File: src/rtl/pll_ctrl_pkg.sv
// Shared types and helpers for the PLL reset sequencer.
package pll_ctrl_pkg;

  typedef enum logic [2:0] {
    StHold     = 3'd0,
    StWaitLock = 3'd1,
    StStable   = 3'd2,
    StRun      = 3'd3,
    StFault    = 3'd4
  } pll_state_e;

  // Width of the shared counter: enough to reach the largest terminal count.
  function automatic int unsigned cnt_width(input int unsigned hold_cycles,
                                            input int unsigned lock_timeout,
                                            input int unsigned stable_cycles);
    int unsigned m;
    m = hold_cycles;
    if (lock_timeout > m) m = lock_timeout;
    if (stable_cycles > m) m = stable_cycles;
    return (m > 1) ? $clog2(m) : 1;
  endfunction

endpackage

File: src/rtl/sync2.sv
// Generic two-flop synchronizer, asynchronous active-low reset to zero.
module sync2 #(
  parameter int unsigned Width = 1
) (
  input  logic             clk,
  input  logic             rst_n,
  input  logic [Width-1:0] d,
  output logic [Width-1:0] q
);

  logic [Width-1:0] meta_q;

  // Two-stage capture of the asynchronous input.
  always_ff @(posedge clk or negedge rst_n) begin
    if (!rst_n) begin
      meta_q <= '0;
      q      <= '0;
    end else begin
      meta_q <= d;
      q      <= meta_q;
    end
  end

endmodule

File: src/rtl/pll_reset_ctrl.sv
// Sequences the PLL: hold in reset, wait for lock, qualify lock, run; retries and fault.
module pll_reset_ctrl
  import pll_ctrl_pkg::*;
#(
  parameter int unsigned HOLD_CYCLES   = 16,
  parameter int unsigned LOCK_TIMEOUT  = 4096,
  parameter int unsigned STABLE_CYCLES = 256,
  parameter int unsigned MAX_RETRIES   = 3,
  localparam int unsigned RETRY_W      = $clog2(MAX_RETRIES + 1)
) (
  input  logic               clk_in,
  input  logic               resetb_in,
  input  logic               lock_in,
  input  logic               soft_req,
  output logic               pll_resetb,
  output logic               reset_out,
  output logic               locked_ok,
  output logic               fault,
  output logic               lock_lost,
  output logic [RETRY_W-1:0] retry_count
);

  localparam int unsigned CntW = cnt_width(HOLD_CYCLES, LOCK_TIMEOUT, STABLE_CYCLES);
  localparam logic [CntW-1:0]    HoldLast    = CntW'(HOLD_CYCLES - 1);
  localparam logic [CntW-1:0]    TimeoutLast = CntW'(LOCK_TIMEOUT - 1);
  localparam logic [CntW-1:0]    StableLast  = CntW'(STABLE_CYCLES - 1);
  localparam logic [RETRY_W-1:0] RetryMax    = RETRY_W'(MAX_RETRIES);

  pll_state_e        state_q, state_d;
  logic [CntW-1:0]   cnt_q, cnt_d;
  logic [RETRY_W-1:0] retry_q, retry_d, retry_inc;
  logic              lost_q, lost_d;
  logic              lock_s;

  sync2 #(
    .Width (1)
  ) u_lock_sync (
    .clk   (clk_in),
    .rst_n (resetb_in),
    .d     (lock_in),
    .q     (lock_s)
  );

  // Next-state logic; soft_req overrides everything, and every transition clears the counter.
  always_comb begin
    state_d   = state_q;
    cnt_d     = cnt_q + 1'b1;
    retry_d   = retry_q;
    lost_d    = lost_q;
    retry_inc = retry_q + 1'b1;
    if (soft_req) begin
      state_d = StHold;
      cnt_d   = '0;
      retry_d = '0;
      lost_d  = 1'b0;
    end else begin
      unique case (state_q)
        StHold: begin
          if (cnt_q == HoldLast) begin
            state_d = StWaitLock;
            cnt_d   = '0;
          end
        end
        StWaitLock: begin
          if (lock_s) begin
            state_d = StStable;
            cnt_d   = '0;
          end else if (cnt_q == TimeoutLast) begin
            retry_d = retry_inc;
            cnt_d   = '0;
            state_d = (retry_inc == RetryMax) ? StFault : StHold;
          end
        end
        StStable: begin
          if (!lock_s) begin
            state_d = StWaitLock;
            cnt_d   = '0;
          end else if (cnt_q == StableLast) begin
            state_d = StRun;
            cnt_d   = '0;
          end
        end
        StRun: begin
          cnt_d = '0;
          if (!lock_s) begin
            state_d = StHold;
            lost_d  = 1'b1;
            retry_d = '0;
          end
        end
        StFault: begin
          cnt_d = '0;
        end
        default: begin
          state_d = StHold;
          cnt_d   = '0;
        end
      endcase
    end
  end

  // State register with outputs decoded from the next state so they move with it.
  always_ff @(posedge clk_in or negedge resetb_in) begin
    if (!resetb_in) begin
      state_q    <= StHold;
      cnt_q      <= '0;
      retry_q    <= '0;
      lost_q     <= 1'b0;
      pll_resetb <= 1'b0;
      reset_out  <= 1'b1;
      locked_ok  <= 1'b0;
      fault      <= 1'b0;
    end else begin
      state_q    <= state_d;
      cnt_q      <= cnt_d;
      retry_q    <= retry_d;
      lost_q     <= lost_d;
      pll_resetb <= (state_d == StWaitLock) || (state_d == StStable) || (state_d == StRun);
      reset_out  <= (state_d != StRun);
      locked_ok  <= (state_d == StRun);
      fault      <= (state_d == StFault);
    end
  end

  assign lock_lost   = lost_q;
  assign retry_count = retry_q;

endmodule

File: config.mk
export PLATFORM = ihp-sg13g2
export DESIGN_NAME = pll_reset_ctrl
export DESIGN_NICKNAME = d
export VERILOG_FILES = /design/src/rtl/pll_ctrl_pkg.sv /design/src/rtl/sync2.sv /design/src/rtl/pll_reset_ctrl.sv
export SDC_FILE = /design/constraint.sdc
export NUM_CORES = 1
export LEC_CHECK = 0
export ABC_AREA = 0
export BUFFER_PORTS_ARGS = -buffer_cell sg13g2_buf_2
export CAP_MARGIN = 15
export CELL_PAD_IN_SITES_DETAIL_PLACEMENT = 0
export CELL_PAD_IN_SITES_GLOBAL_PLACEMENT = 1
export CORE_UTILIZATION = 45
export DETAILED_ROUTE_END_ITERATION = 8
export MAX_ROUTING_LAYER = Metal4
export PLACE_DENSITY_LB_ADDON = 0.08
export SETUP_SLACK_MARGIN = 0.15
export SYNTH_ARGS = -nofsm -noshare
export SYNTH_HDL_FRONTEND = slang
export SYNTH_SLANG_ARGS = --single-unit
File: constraint.sdc
create_clock -name clk_in -period 1.91 [get_ports clk_in]
set_input_delay 0.382 -clock clk_in [delete_from_list [all_inputs] [get_ports clk_in]]
set_output_delay 0.382 -clock clk_in [all_outputs]
set_load 0.02 [all_outputs]
File: ihp-sg13g2_excerpts/config.mk
# Some lines of ihp-sg13g2/config.mk
# The design's config.mk overrides what is set with ?=.
export DONT_USE_CELLS += \
sg13g2_lgcp_1 \
sg13g2_sighold \
sg13g2_slgcp_1 \
sg13g2_dfrbp_2
export IO_PLACER_V ?= Metal2
export IO_PLACER_H ?= Metal3
export MIN_ROUTING_LAYER    ?= Metal2
export MAX_ROUTING_LAYER    ?= Metal5
File: ihp-sg13g2_excerpts/tech.lef
# Some lines of ihp-sg13g2/lef/sg13g2_tech.lef
LAYER Metal2
  TYPE ROUTING ;
  DIRECTION VERTICAL ;
  PITCH 0.48 ;
  WIDTH 0.20 ;
END Metal2
LAYER Metal3
  TYPE ROUTING ;
  DIRECTION HORIZONTAL ;
  PITCH 0.42 ;
  WIDTH 0.20 ;
END Metal3
LAYER Metal4
  TYPE ROUTING ;
  DIRECTION VERTICAL ;
  PITCH 0.48 ;
  WIDTH 0.20 ;
END Metal4
LAYER Metal5
  TYPE ROUTING ;
  DIRECTION HORIZONTAL ;
  PITCH 0.42 ;
  WIDTH 0.20 ;
END Metal5
# Some lines of ihp-sg13g2/lef/sg13g2_stdcell.lef
SITE CoreSite
  CLASS CORE ;
  SIZE 0.48 BY 3.78 ;
END CoreSite
File: ihp-sg13g2_excerpts/setRC.tcl
# Some lines of ihp-sg13g2/setRC.tcl
# Resistance in kohm and capacitance in pF, per um of wire. Final timing uses extracted values instead.
set_layer_rc -layer Metal2 -resistance 2.53519E-03 -capacitance 1.69121E-04
set_layer_rc -layer Metal3 -resistance 1.54329E-03 -capacitance 1.82832E-04
set_layer_rc -layer Metal4 -resistance 6.31424E-04 -capacitance 1.66454E-04
set_layer_rc -layer Metal5 -resistance 6.84051E-04 -capacitance 8.57431E-05
set_wire_rc -signal -resistance 2.07259E-03 -capacitance 1.73072E-04
set_wire_rc -clock -resistance 2.48603E-03 -capacitance 1.44812E-04
File: ihp-sg13g2_excerpts/cells.lib
/* Excerpt of the cell library that the flow read, with its values unchanged. Cells: for some kinds
   of gate, the type with the most total area after synthesis of run 1. Some cells of the worst
   setup path after synthesis of run 1 are included. Some of that path's arcs have their delay
   table, with only the index points near the path's slews and loads. Further tables are examples,
   with their first few index points only. Everything else is left out. */
/* ihp-sg13g2/lib/sg13g2_stdcell_typ_1p20V_25C.lib */
library (sg13g2_stdcell_typ_1p20V_25C) {
  delay_model : table_lookup;
  capacitive_load_unit (1,pf);
  leakage_power_unit : "1pW";
  time_unit : "1ns";
  voltage_unit : "1V";
  nom_temperature : 25;
  nom_voltage : 1.2;
  operating_conditions (sg13g2_stdcell_typ_1p20V_25C) {
    process : 1;
    temperature : 25;
    voltage : 1.2;
  }
  lu_table_template (TIMING_DELAY_7x7ds1) {
    variable_1 : input_net_transition;
    variable_2 : total_output_net_capacitance;
  }
  power_lut_template (passive_POWER_7x1ds1) {
    variable_1 : input_transition_time;
  }
  cell (sg13g2_a21oi_2) {
    area : 14.5152;
    pin (Y) {
      direction : "output";
      function : "!((A1*A2)+B1)";
      timing () {
        related_pin : "A2";
        timing_sense : negative_unate;
        timing_type : combinational;
        cell_fall (TIMING_DELAY_7x7ds1) {
          index_1 ("0.174, 0.3294");
          index_2 ("0.001, 0.0468");
          values ( \
            "0.0866366, 0.20758", \
            "0.11129, 0.26087" \
          );
        }
      }
    }
    pin (A1) {
      direction : "input";
      capacitance : 0.00581304;
      rise_capacitance : 0.00575811;
      fall_capacitance : 0.00586796;
    }
    pin (A2) {
      direction : "input";
      capacitance : 0.00608028;
      rise_capacitance : 0.00617136;
      fall_capacitance : 0.0059892;
    }
    pin (B1) {
      direction : "input";
      capacitance : 0.00564011;
      rise_capacitance : 0.00578165;
      fall_capacitance : 0.00549856;
    }
  }
  cell (sg13g2_buf_4) {
    area : 14.5152;
    pin (X) {
      direction : "output";
      function : "A";
      timing () {
        related_pin : "A";
        timing_sense : positive_unate;
        timing_type : combinational;
        cell_fall (TIMING_DELAY_7x7ds1) {
          index_1 ("0.0186, 0.0966");
          index_2 ("0.001, 0.0936");
          values ( \
            "0.0624446, 0.126646", \
            "0.0998451, 0.165055" \
          );
        }
      }
    }
    pin (A) {
      direction : "input";
      capacitance : 0.00370215;
      rise_capacitance : 0.0038592;
      fall_capacitance : 0.00354511;
    }
  }
  cell (sg13g2_dfrbpq_1) {
    area : 48.9888;
    cell_leakage_power : 510.516;
    pin (Q) {
      direction : "output";
      function : "IQ";
    }
    pin (CLK) {
      direction : "input";
      capacitance : 0.00276968;
      rise_capacitance : 0.00296935;
      fall_capacitance : 0.00253673;
      internal_power () {
        rise_power (passive_POWER_7x1ds1) {
          index_1 ("0.0186, 0.0966, 0.174");
          values ( \
            "0.0110468, 0.0106605, 0.0106869" \
          );
        }
      }
    }
    pin (D) {
      direction : "input";
      capacitance : 0.00141962;
      rise_capacitance : 0.00140953;
      fall_capacitance : 0.00142972;
    }
    pin (RESET_B) {
      direction : "input";
      capacitance : 0.00508666;
      rise_capacitance : 0.00509659;
      fall_capacitance : 0.00507838;
    }
    ff (IQ,IQN) {
      clear : "RESET_B'";
      clocked_on : "CLK";
      next_state : "D";
    }
  }
  cell (sg13g2_nand2_1) {
    area : 7.2576;
    cell_leakage_power : 81.2456;
    pin (Y) {
      direction : "output";
      function : "!(A*B)";
    }
    pin (A) {
      direction : "input";
      capacitance : 0.00288593;
      rise_capacitance : 0.00292764;
      fall_capacitance : 0.00284422;
    }
    pin (B) {
      direction : "input";
      capacitance : 0.00297812;
      rise_capacitance : 0.00309603;
      fall_capacitance : 0.0028602;
    }
  }
  cell (sg13g2_nand4_1) {
    area : 10.8864;
    pin (Y) {
      direction : "output";
      function : "!(A*B*C*D)";
      timing () {
        related_pin : "D";
        timing_sense : negative_unate;
        timing_type : combinational;
        cell_fall (TIMING_DELAY_7x7ds1) {
          index_1 ("0.0186, 0.0966");
          index_2 ("0.001, 0.0234");
          values ( \
            "0.0829563, 0.26089", \
            "0.108794, 0.289985" \
          );
        }
      }
    }
    pin (A) {
      direction : "input";
      capacitance : 0.00287103;
      rise_capacitance : 0.00290247;
      fall_capacitance : 0.00283958;
    }
    pin (B) {
      direction : "input";
      capacitance : 0.00301034;
      rise_capacitance : 0.00310698;
      fall_capacitance : 0.00291369;
    }
    pin (C) {
      direction : "input";
      capacitance : 0.00302907;
      rise_capacitance : 0.00313842;
      fall_capacitance : 0.00291972;
    }
    pin (D) {
      direction : "input";
      capacitance : 0.00299934;
      rise_capacitance : 0.00312127;
      fall_capacitance : 0.00287742;
    }
  }
  cell (sg13g2_nor2_1) {
    area : 7.2576;
    cell_leakage_power : 82.9235;
    pin (Y) {
      direction : "output";
      function : "!(A+B)";
    }
    pin (A) {
      direction : "input";
      capacitance : 0.00304068;
      rise_capacitance : 0.00301218;
      fall_capacitance : 0.00306918;
    }
    pin (B) {
      direction : "input";
      capacitance : 0.00291906;
      rise_capacitance : 0.00299277;
      fall_capacitance : 0.00284534;
    }
  }
  cell (sg13g2_or4_1) {
    area : 14.5152;
    pin (X) {
      direction : "output";
      function : "(A+B+C+D)";
      timing () {
        related_pin : "A";
        timing_sense : positive_unate;
        timing_type : combinational;
        cell_fall (TIMING_DELAY_7x7ds1) {
          index_1 ("0.0186, 0.0966");
          index_2 ("0.001, 0.0234");
          values ( \
            "0.186325, 0.273292", \
            "0.21251, 0.299456" \
          );
        }
      }
    }
    pin (A) {
      direction : "input";
      capacitance : 0.00258785;
      rise_capacitance : 0.00260102;
      fall_capacitance : 0.00257468;
    }
    pin (B) {
      direction : "input";
      capacitance : 0.00249715;
      rise_capacitance : 0.00253225;
      fall_capacitance : 0.00246206;
    }
    pin (C) {
      direction : "input";
      capacitance : 0.00246439;
      rise_capacitance : 0.00251537;
      fall_capacitance : 0.00241342;
    }
    pin (D) {
      direction : "input";
      capacitance : 0.00238229;
      rise_capacitance : 0.00248657;
      fall_capacitance : 0.00227801;
    }
  }
}
* After elaboration in Yosys (flattened, before gate mapping)
Index checks and enable logic that the tools add are counted.
** Cells by class
- Divide/modulo/power cells :: 0
- $lt $le $gt $ge :: 0
- Shift-type cells :: 0
- Multiply operators :: 0
- Bitwise operators :: 0
- Mux-type cells :: 24
- Reductions and logical operators :: 7
- Add/sub/neg operators :: 2
- Eq/ne operators :: 17
** Operators with widths (count)
- $mux W12 :: 6
- $pmux W12 S3 :: 1
- $mux W3 :: 8
- $pmux W3 S5 :: 1
- $add A12 B1 Y12 const B :: 1
- $eq A12 B12 Y1 const B :: 1
- $eq A12 B4 Y1 const B :: 1
- $eq A12 B8 Y1 const B :: 1
- $eq A3 B2 Y1 const B :: 4
- $ne A3 B3 Y1 const B :: 3
- $mux W2 :: 4
- $eq A3 B1 Y1 const B :: 2
- $eq A3 B3 Y1 const B :: 2
- $pmux W2 S2 :: 1
- $reduce_and A4 Y1 :: 1
- $logic_not A3 Y1 :: 1
- $mux W1 :: 3
- $ne A3 B2 Y1 const B :: 1
- $reduce_bool A3 Y1 :: 1
- $add A2 B1 Y2 const B :: 1
- $eq A2 B2 Y1 const B :: 1
- $logic_or A1 B1 Y1 :: 2
- $ne A2 B2 Y1 const B :: 1
- $reduce_and A2 Y1 :: 1
- $reduce_bool A2 Y1 :: 1
** Word-level totals
- RAM bits :: 0
- Output and inout port bits :: 7
- Word-level logic and storage cells :: 60
- Flip-flop bits (word level) :: 24
- Latch bits :: 0
- ROM bits :: 0
- Bits of input ports :: 4
- Memories :: 0

* Logic depth before layout (Yosys ltp)
Gate-level depths: netlist of run 1.
- Word-level depth :: 10
- Mapped depth :: 6

* Modules after synthesis
Synthesis of run 1 repeated with hierarchy kept, for this count alone.
** Unflattened totals
- Cells, all modules :: 121
- Area, all modules :: 2113.7 um^2
** By module, submodules not included
- pll_reset_ctrl :: cells an instance 119, area each 2015.8 um^2, instances 1
- sync2 :: cells an instance 2, area each 98.0 um^2, instances 1

* Worst setup path before layout of run 1
OpenSTA, ideal clock, no wires.
- Path type :: reg2reg
- Start :: register cnt_q[0]
- End :: register pll_resetb
- Period minus slack after synthesis :: 1.103 ns
- Data required time :: 1.789 ns
- Setup time :: 0.121 ns
- Path slack :: 0.807 ns
- Arrival time :: 0.982 ns
- Cell stages (with the launch flop) :: 7
- Buffers on the path :: 1
- Cells stage by stage :: dfrbpq_1 -> nand4_1 -> buf_4 -> or4_1 -> a221oi_1 -> a21oi_2 -> nand2b_1
** On the way
- Longest elaborated chain between the ends :: 8
** RTL lines
- from (decl) :: RTL line pll_reset_ctrl.sv:30 : logic [CntW-1:0] cnt_q, cnt_d;
- from (signal assigned) :: RTL line pll_reset_ctrl.sv:115 : cnt_q <= cnt_d;
- $eq A12 B8 Y1 / $eq A12 B12 Y1 (equally long branches) :: RTL line pll_reset_ctrl.sv:78, pll_reset_ctrl.sv:68
- $mux W3 (on tied branches) :: RTL line pll_reset_ctrl.sv:78, pll_reset_ctrl.sv:68
- $mux W3 (on tied branches) :: RTL line pll_reset_ctrl.sv:75, pll_reset_ctrl.sv:65
- $pmux W3 S5 * :: RTL line pll_reset_ctrl.sv:57 : unique case (state_q)
- $mux W3 * :: RTL line pll_reset_ctrl.sv:51 : if (soft_req) begin
- net state_d[0] :: RTL line pll_reset_ctrl.sv:29 : pll_state_e state_q, state_d;
- $eq A3 B1 Y1 / $eq A3 B2 Y1 (equally long branches) :: RTL line pll_reset_ctrl.sv:118 : pll_resetb <= (state_d == StWaitLock) || (state_d == StStable) || (state_d == StRun);
- $logic_or A1 B1 Y1 :: RTL line pll_reset_ctrl.sv:118
- $logic_or A1 B1 Y1 * :: RTL line pll_reset_ctrl.sv:118
- to (signal assigned) :: RTL line pll_reset_ctrl.sv:118
- to (decl) :: RTL line pll_reset_ctrl.sv:15 : output logic pll_resetb,
The timed path passes the listed nets; every way through them passes the cells marked *.
A chain may end at the register's enable or synchronous reset.

* Final worst setup path of run 1
- Start :: register cnt_q[0]
- End :: register retry_q[0], in the netlist retry_count[0]
** On the way
- Longest elaborated chain between the ends :: 3
** RTL lines
- $eq A12 B12 Y1 :: RTL line pll_reset_ctrl.sv:68 : end else if (cnt_q == TimeoutLast) begin
- $ne A3 B3 Y1 (no line)
- $reduce_and A4 Y1 (no line)
- to (signal assigned) :: RTL line pll_reset_ctrl.sv:116 : retry_q <= retry_d;
- to (decl) :: RTL line pll_reset_ctrl.sv:31 : logic [RETRY_W-1:0] retry_q, retry_d, retry_inc;
No other way between the ends.

* Cells and area after synthesis of run 1, for the excerpt's cell types
** Cells by type
- dfrbpq_1 :: count 23, area 1126.7 um^2
- nor2_1 :: count 21, area 152.4 um^2
- nand2_1 :: count 11, area 79.8 um^2
- or4_1 :: count 3, area 43.5 um^2
- nand4_1 :: count 3, area 32.7 um^2
- a21oi_2 :: count 1, area 14.5 um^2
- buf_4 :: count 1, area 14.5 um^2
- other types (19) :: count 52, area 535.2 um^2
- total :: count 115, area 1999.5 um^2

* Worst setup path after synthesis of run 1, arc by arc
OpenSTA, ideal clock, no wires.
** Launch
- Path type :: reg2reg
- Clock arrival at the launching flip-flop :: 0.0000 ns
** Arc by arc
- dfrbpq_1 :: pins CLK to Q, edges rise to rise, input transition 0.0000 ns, output load 0.0174 pF, cell delay 0.1951 ns, output arrival 0.1951 ns
- nand4_1 :: pins D to Y, edges rise to fall, input transition 0.0802 ns, output load 0.0036 pF, cell delay 0.1239 ns, output arrival 0.3190 ns
- buf_4 :: pins A to X, edges fall to fall, input transition 0.0812 ns, output load 0.0285 pF, cell delay 0.1118 ns, output arrival 0.4308 ns
- or4_1 :: pins A to X, edges fall to fall, input transition 0.0382 ns, output load 0.0029 pF, cell delay 0.2004 ns, output arrival 0.6312 ns
- a221oi_1 :: pins B1 to Y, edges fall to rise, input transition 0.0427 ns, output load 0.0093 pF, cell delay 0.1781 ns, output arrival 0.8093 ns
- a21oi_2 :: pins A2 to Y, edges rise to fall, input transition 0.1850 ns, output load 0.0036 pF, cell delay 0.0955 ns, output arrival 0.9048 ns
- nand2b_1 :: pins A_N to Y, edges fall to fall, input transition 0.0504 ns, output load 0.0014 pF, cell delay 0.0776 ns, output arrival 0.9824 ns
** At the end point
- Arrival time :: 0.9824 ns
- Data required time :: 1.7892 ns
- Path slack :: 0.8068 ns

==> results of run 1 <==
power by group:
group	internal, W	switching, W	total, W
registers	0.000655	0.00000529	0.000661
logic	0.00000849	0.0000150	0.0000235
clock network	0.0000538	0.0000931	0.000147
total	0.000718	0.000113	0.000831
worst max path at each step:
stage | depth (start not counted) | endpoint
after floorplan | 6 | pll_resetb$_DFF_PN0_
after global placement | 5 | retry_count[0]$_DFFE_PN0P_
after detailed placement | 5 | pll_resetb$_DFF_PN0_
after CTS | 5 | retry_count[0]$_DFFE_PN0P_
after global routing | 5 | retry_count[0]$_DFFE_PN0P_
final | 5 | retry_count[0]$_DFFE_PN0P_
stage by stage:
stage	power (W)	hold WS (ns)	utilization	std cells	area [sq um]
2_1_floorplan	0.0006818	0.1836	-	115	1999
3_3_place_gp	0.0006956	0.1857	0.4962	129	2112
3_5_place_dp	0.0006962	0.1842	0.4962	129	2112
4_1_cts	0.0008385	0.2019	0.5081	135	2163
5_1_grt	0.0008590	0.2093	0.5081	135	2163
6_report	0.0008311	0.2008	0.5081	135	2163
per-layer routing:
| layer | routed length [um] | track usage | up-vias |
|---|---|---|---|
| Metal1 | - | - | 448 |
| Metal5 | 0 | - | - |
| Metal4 | 18 | 0 | 0 |
| Metal3 | 1278 | 0.06779 | 4 |
| Metal2 | 1637 | 0.1123 | 336 |
layout make-up:
type | instances | area share
Inverter | 6 | 0.01510
Multi-Input combinational cell | 84 | 0.3784
Timing Repair Buffer | 16 | 0.06208
Clock buffer | 5 | 0.02097
Sequential cell | 23 | 0.5210
Clock inverter | 1 | 0.002517
cell families after synthesis:
group | share of synthesized area
XOR/XNOR | 0.06534
AND/OR/NAND/NOR | 0.2840
flip-flops | 0.5635
buffers and inverters | 0.02722
AO/OA/AOI/OAI | 0.05989
flip-flops by register name, summed over array words and instances, names as in the netlist:
| name | count |
|---|---|
| retry_count | 2 |
| reset_out | 1 |
| lock_lost | 1 |
| pll_resetb | 1 |
| locked_ok | 1 |
| fault | 1 |
| u_lock_sync.meta_q | 1 |
| state_q | 2 |
| u_lock_sync.q | 1 |
| cnt_q | 12 |
synth_stat cells (all sizes together):
cell type / instances
nor2b: 1
dfrbpq: 23
inv: 6
xnor2: 5
o21ai: 2
nand2: 11
xor2: 4
nor4: 3
or3: 2
and3: 1
nand3: 4
nor2: 21
nand2b: 5
and4: 1
a221oi: 1
or2: 2
or4: 3
buf: 2
nor3: 6
a21oi: 9
nand4: 3
worst register-to-register path, stage by stage (launching register included):
cell and delay, ns:
dfrbpq_1 0.24, nand4_1 0.30, nor4_1 0.31, a21oi_1 0.16, nand2b_1 0.11, a21oi_1 0.07
==> impl_metrics.toml, run 1 <==
[cts]
cts.clk_slew.worst_paths_ns = 0.06
numCtsBuffers = 5
cts_setup_buffers = 0
clock_latency_ns = 0.20
cts-hold-fix-buffers = 0
htree_levels = 2
cts_tree = "built"
cts-root-buf = "buf_2"
cts.sinks = 23
postCtsResizedCells = 0
cts_buffer_depth = 2

[run_status]
status = "completed"

[logic_synthesis]
syn_avg_cell_area_sq_um = 17.39
synth_area_leaders = "dfrbpq_1, nor2_1, nand2_1"
yosys.area.top_type = "dfrbpq_1"
ys_ff_latch = 23
yosysSeqAreaShare = 0.5635
syn_area_sq_um = 1999
synth_cell_types = 26
synth_nets = 119
netlist_instances = 115
post-synth-top-area-fraction = 0.5635
ys_warn_count = 1

[min_path]
worstHoldPathCells = 0
worstHoldStart = "u_lock_sync.meta_q$_DFF_PN0_"
hold_class = "flip-flop to flip-flop"
min_to = "u_lock_sync.q$_DFF_PN0_"

[detailed_routing]
wl_per_cell_um = 21.73
drtIter0Drc = 51
ant_nets = 0
wirelength_um = 2933
viasPerCell = 5.837
dr_total_vias = 788
drc = 0
dr.pass1.iters = 4

[layout]
diodes = 0
fillers = 253
final_common_cell = "dfrbpq_1"
layout_common_cells = "dfrbpq_1, nor2_1, buf_2"
multi_input_area_sq_um = 818.3
synthToLayoutAreaGrowth_pct = 8.167
final_nets = 140
drive_gt1_frac = 0.1407
ff_latch_area_sq_um = 1127

[timing]
finalHoldViolCount = 0
max_slew_margin = 0.8835
setup_tns_ns = 0
finClkSkew_ns = 0.003206
worstMarginPinSlew_ns = 0.2921
maxSlewViolCount = 0
drv_fanout = 0
finalCriticalPeriod_ns = 1.305
grt_setup_unrepaired = "false"
fin_ws_ns = 0.6050
period_share = 0.6832
setup-violations-final = 0
timing.fmax_mhz = 766.3

[floorplan]
io-pin-count = 11
core_sq_um = 4257
num_rows = 17
taps = 0
die_area_sq_um = 10330
die_h_um = 101.7
start_util = 0.4697
dieWidth_um = 101.7

[setup_path]
worstPathCellList = "nand4_1 > nor4_1 > a21oi_1 > nand2b_1 > a21oi_1"
path_max_fanout = 7
r2r_slack_ns = 0.61
worstSetupStartpoint = "cnt_q[0]$_DFF_PN0_"
end_kind = "flip-flop"
crit_type = "flip-flop to flip-flop"
worst_ep_required_time_ns = 1.99
r2r_cells = 5
worstPathBufferInverterCount = 0
rr_startpoint = "cnt_q[0]$_DFF_PN0_"
startpoint_type = "flip-flop"
reg2reg_to = "retry_count[0]$_DFFE_PN0P_"
slowest_delay_ns = 0.31
worst_ep_arrival_time_ns = 1.38
cp_top_family = "simple AND/OR/NAND/NOR gates"
path_common_cell = "a21oi_1"
cp_slowest_cell = "nor4_1"

[placement]
dp_hpwl_um = 2225
globalplace.congestion = 0.5616
port_buffers = 10
post-place-ws_ns = 0.6274

[global_route]
grt_start_max_net_pins = 9
grt_pass1_wl_um = 4874
overflow = 0
first_global_vias = 810
antenna_found_initial = 0
grt_util_all_layers = 0.06086

[power_and_ir_drop]
peakVddDrop_uv = 1765
p_per_area_nw_per_um2 = 384.3
p_leak_nw = 136.5

[flow_run]
cap_violations = 0
Note: power is estimated with default switching activity, not from simulation.
==> run 2, diff against run 1 <==
==> constraint.sdc (replaced) <==
create_clock -name clk_in -period 1.3 [get_ports clk_in]
set_input_delay 0.26 -clock clk_in [delete_from_list [all_inputs] [get_ports clk_in]]
set_output_delay 0.26 -clock clk_in [all_outputs]
set_load 0.02 [all_outputs]
==> run 2 against run 1 <==
Critical path depth increased by 2. Register-to-register slack worse by 0.41 ns. Count of clock-buffer cells in the layout unchanged. Clock power up 52%. First-iteration DRC count decreased by 7.8%. Critical endpoint is now reset_out$_DFF_PN1_.
==> impl_metrics.toml, run 2 (synthesized netlist as in run 1, its figures left out) <==
[power_and_ir_drop]
p_leak_nw = 126.5
peakVddDrop_uv = 3129
p_total_w = 0.001237
p_per_area_nw_per_um2 = 523.0

[floorplan]
io-pin-count = 11
start_util = 0.4697
num_rows = 17
die_area_sq_um = 10330
core_sq_um = 4257
taps = 0
dieWidth_um = 101.7
die_h_um = 101.7

[layout]
drive_gt1_frac = 0.2418
fin_area_sq_um = 2366
final_common_cell = "buf_1"
fillers = 243
final_cells = 153
layout_common_cells = "buf_1, nor2_1, buf_2, dfrbpq_1, nand2_1"
diodes = 0
regMostFlops = "cnt_q"
largest_reg_flops = 12
synthToLayoutAreaGrowth_pct = 18.33
final_nets = 158

[setup_path]
path_max_fanout = 5
slowest_delay_ns = 0.21
worstPathCellList = "nand4_1 > buf_2 > buf_2 > nor3_2 > o21ai_1 > buf_1 > a21oi_2"
crit_type = "flip-flop to flip-flop"
path_common_cell = "buf_2"
worst_ep_arrival_time_ns = 1.18
worst_ep_required_time_ns = 1.37
cp_slowest_cell = "dfrbpq_2"
startpoint_type = "flip-flop"
r2r_cells = 7
end_kind = "flip-flop"

[timing]
drv_fanout = 0
grt_setup_unrepaired = "true"
max_slew_margin = 0.9040
timing.fmax_mhz = 904.1
maxSlewViolCount = 0
finClkSkew_ns = 0.002112
finalCriticalPeriod_ns = 1.106
setup_tns_ns = 0
setup-violations-final = 0
period_share = 0.8508
finalHoldViolCount = 0
timing.hold.ws_ns = 0.1418
worstMarginPinSlew_ns = 0.2408

[cts]
numCtsBuffers = 5
cts_buffer_depth = 2
cts-root-buf = "buf_2"
cts_tree = "built"
cts.sinks = 23
clock_latency_ns = 0.20
cts.clk_slew.worst_paths_ns = 0.06
htree_levels = 2
cts-hold-fix-buffers = 0

[detailed_routing]
drtIter0Drc = 47
drc = 0
dr_total_vias = 891
dr.pass1.iters = 4
viasPerCell = 5.824
ant_nets = 0
wl_per_cell_um = 21.23
wirelength_um = 3248

[placement]
globalplace.congestion = 0.5573
place_inst = 133
dpl-instance-area_sq_um = 2141
port_buffers = 10
dp_hpwl_um = 2290

[global_route]
overflow = 0
grt_util_all_layers = 0.06365
first_global_vias = 906
grt_pass1_wl_um = 5155
grt_start_max_net_pins = 9
antenna_found_initial = 0

[run_status]
status = "completed"

[flow_run]
cap_violations = 0

[min_path]
hold_class = "input port to flip-flop"
worstHoldPathCells = 1
## run 2: worst paths after layout
kind	startpoint	endpoint	slack, ns
setup / recovery	cnt_q[3]$_DFF_PN0_	reset_out$_DFF_PN1_	0.19
min in group asynchronous	resetb_in	locked_ok$_DFF_PN0_	0.27
setup reg to reg	cnt_q[3]$_DFF_PN0_	reset_out$_DFF_PN1_	0.19
hold reg to reg	u_lock_sync.meta_q$_DFF_PN0_	u_lock_sync.q$_DFF_PN0_	0.21
max in group asynchronous	resetb_in	cnt_q[5]$_DFF_PN0_	0.72
hold / removal	lock_in	u_lock_sync.meta_q$_DFF_PN0_	0.14
## run 2: worst max-delay path: cells and delay by family (launching register included)
| family | cells | cell delay [ns] |
|---|---|---|
| compound gates | 2 | 0.20 |
| buf+inv | 3 | 0.33 |
| flops | 1 | 0.21 |
| simple gates | 2 | 0.25 |
## run 2: area by class of cell
cell class / instances / area, sq um / share of cell area
Multi-Input combinational cell: 84 / 869.1 / 0.3673
Clock inverter: 1 / 5.443 / 0.002301
Inverter: 6 / 32.66 / 0.01380
Timing Repair Buffer: 34 / 275.8 / 0.1166
Sequential cell: 23 / 1138 / 0.4808
Clock buffer: 5 / 45.36 / 0.01917
## run 2: where the power goes
| part | internal (W) | total, W | switching (W) |
|---|---|---|---|
| Combinational | 0.0000176 | 0.0000446 | 0.0000270 |
| Sequential | 0.000964 | 0.000970 | 0.00000579 |
| Clock | 0.0000792 | 0.000223 | 0.000143 |
## run 2: layer usage
metal,vias to the layer above,track usage,wire length [um]
Metal1,485,-,-
Metal2,395,0.1099,1780
Metal3,11,0.07639,1442
Metal4,0,0,25
Metal5,-,-,0
## run 2: per-stage QoR
stage	worst slack, ns	util
floorplan	0.1968	-
global placement	0.03856	0.5030
detailed placement	0.06906	0.5030
CTS	0.1414	0.5196
global route	0.1032	0.5558
finish	0.1940	0.5558
## run 2: timing repair
item,in CTS,in global routing
setup endpoints to repair,5,17
gates cloned,0,0
pin swaps,2,11
gates resized for setup,2,15
setup buffers,1,13
==> run 3, diff against run 2 <==
--- a/config.mk
+++ b/config.mk
@@ -8,9 +8,7 @@
 export ABC_AREA = 0
 export BUFFER_PORTS_ARGS = -buffer_cell sg13g2_buf_2
 export CAP_MARGIN = 15
-export CELL_PAD_IN_SITES_DETAIL_PLACEMENT = 0
-export CELL_PAD_IN_SITES_GLOBAL_PLACEMENT = 1
-export CORE_UTILIZATION = 45
+export CORE_UTILIZATION = 40
 export DETAILED_ROUTE_END_ITERATION = 8
 export MAX_ROUTING_LAYER = Metal4
 export PLACE_DENSITY_LB_ADDON = 0.08
==> run 3 against run 2 <==
Non-clock buffer count fell by 10. First-iteration DRC count rose by 91%. Worst hold slack improved by 0.014 ns. Sequential share of layout area increased by 1.6 points. Cell count down 6.5%. Worst setup slack got worse by 0.017 ns. Clock skew increased by 0.0033 ns. Critical path depth down 1. Cell area shrank 3.1%. Fmax shrank 1.5%. Critical endpoint is now pll_resetb$_DFF_PN0_.
==> impl_metrics.toml, run 3 (synthesized netlist as in run 1, its figures left out) <==
[run_status]
status = "completed"

[floorplan]
dieWidth_um = 105.7
io-pin-count = 11
num_rows = 18
core_sq_um = 4768
start_util = 0.4193
taps = 0
die_h_um = 105.7
die_area_sq_um = 11170

[timing]
timing.fmax_mhz = 890.4
finalCriticalPeriod_ns = 1.123
timing.hold.ws_ns = 0.1560
finClkSkew_ns = 0.005440
setup_tns_ns = 0
finalHoldViolCount = 0
period_share = 0.8639
worstMarginPinSlew_ns = 0.2796
setup-violations-final = 0
max_slew_margin = 0.8885
drv_fanout = 0
grt_setup_unrepaired = "true"
maxSlewViolCount = 0

[layout]
final_common_cell = "nor2_1"
regMostFlops = "cnt_q"
layout_common_cells = "nor2_1, dfrbpq_1, buf_2"
synthToLayoutAreaGrowth_pct = 14.70
diodes = 0
drive_gt1_frac = 0.2308
largest_reg_flops = 12
final_core_util = 0.4810
final_nets = 148

[cts]
cts_buffer_depth = 2
clock_latency_ns = 0.19
cts.clk_slew.worst_paths_ns = 0.04
htree_levels = 2
cts.sinks = 23
cts-root-buf = "buf_4"
cts_tree = "built"
numCtsBuffers = 5

[global_route]
antenna_found_initial = 0
overflow = 0
grt_util_all_layers = 0.05976
grt_start_max_net_pins = 9
first_global_vias = 887
grt_pass1_wl_um = 5140

[setup_path]
crit_type = "flip-flop to flip-flop"
end_kind = "flip-flop"
rr_startpoint = "cnt_q[1]$_DFF_PN0_"
path_max_fanout = 4
worst_ep_arrival_time_ns = 1.19
worstSetupStartpoint = "cnt_q[1]$_DFF_PN0_"
startpoint_type = "flip-flop"
worst_ep_required_time_ns = 1.37

[detailed_routing]
dr.pass1.iters = 4
drc = 0
metal2_length_um = 1556
ant_nets = 0
wl_per_cell_um = 21.15
drtIter0Drc = 90
wirelength_um = 3025
dr_total_vias = 859
metal3_length_um = 1381
viasPerCell = 6.007
wl_metal4_um = 86

[placement]
port_buffers = 10
globalplace.congestion = 0.5506
dp_hpwl_um = 2167

[flow_run]
cap_violations = 0

[power_and_ir_drop]
p_per_area_nw_per_um2 = 570.3
p_leak_nw = 160.5
peakVddDrop_uv = 3368

[min_path]
hold_class = "input port to flip-flop"
worstHoldStart = "lock_in"
==> run 3: cell count changes in the layout (fill, tap and decap cells not counted), sizes merged <==
cell,before,now
buf,39,29
==> run 3: where the power goes <==
group	switching, W	internal (W)
logic	0.0000231	0.0000139
clock network	0.000149	0.000144
registers	0.00000744	0.000970
total	0.000180	0.00113
==> run 3: per-stage QoR <==
| step | instances | worst slack, ns | cell area (sq um) | total power, W |
|---|---|---|---|---|
| 3_5_place_dp | 130 | 0.06644 | 2121 | 0.001024 |
| 6_report | 143 | 0.1769 | 2293 | 0.001308 |
| 3_3_place_gp | 130 | 0.1155 | 2121 | 0.001024 |
| 2_1_floorplan | 115 | 0.1968 | 1999 | 0.001002 |
| 4_1_cts | 140 | 0.1565 | 2250 | 0.001318 |
| 5_1_grt | 143 | 0.08593 | 2293 | 0.001355 |
==> run 3: area by class of cell <==
class / count / area, sq um
timing repair buffer: 24 / 197.8
multi-input combinational: 84 / 845.5
fill: 298 / 2475
clock buffer: 5 / 72.58
clock inverter: 1 / 5.443
inverter: 6 / 32.66
sequential: 23 / 1139
==> run 3: per-layer routing <==
metal / GRT usage / up-vias / part of all wire
Metal1: - / 463 / -
Metal2: 0.1096 / 381 / 0.51
Metal3: 0.06722 / 15 / 0.46
Metal4: 0 / 0 / 0.028
Metal5: - / - / 0
==> run 3: critical path, cell delays in order (launching register included) <==
cell      delay, ns
dfrbpq_2       0.21
nand4_1        0.11
buf_2          0.11
or4_1          0.18
a221oi_1       0.20
a21oi_2        0.11
nand2b_1       0.09
==> run 3: repair_timing <==
item                       CTS  global route
pin swaps                    5             7
setup endpoints to repair    5            11
hold buffers                 0             0
setup buffers                4             3
resized for setup            4             8
==> run 3: final timing paths <==
kind,end,slack [ns],cells after the start
worst max register to register,pll_resetb$_DFF_PN0_,0.18,6
min in group asynchronous,cnt_q[1]$_DFF_PN0_,0.30,1
worst max-delay path,pll_resetb$_DFF_PN0_,0.18,6
worst min register to register,u_lock_sync.q$_DFF_PN0_,0.20,0
worst min-delay path,u_lock_sync.meta_q$_DFF_PN0_,0.16,1
max in group asynchronous,cnt_q[8]$_DFF_PN0_,0.67,2
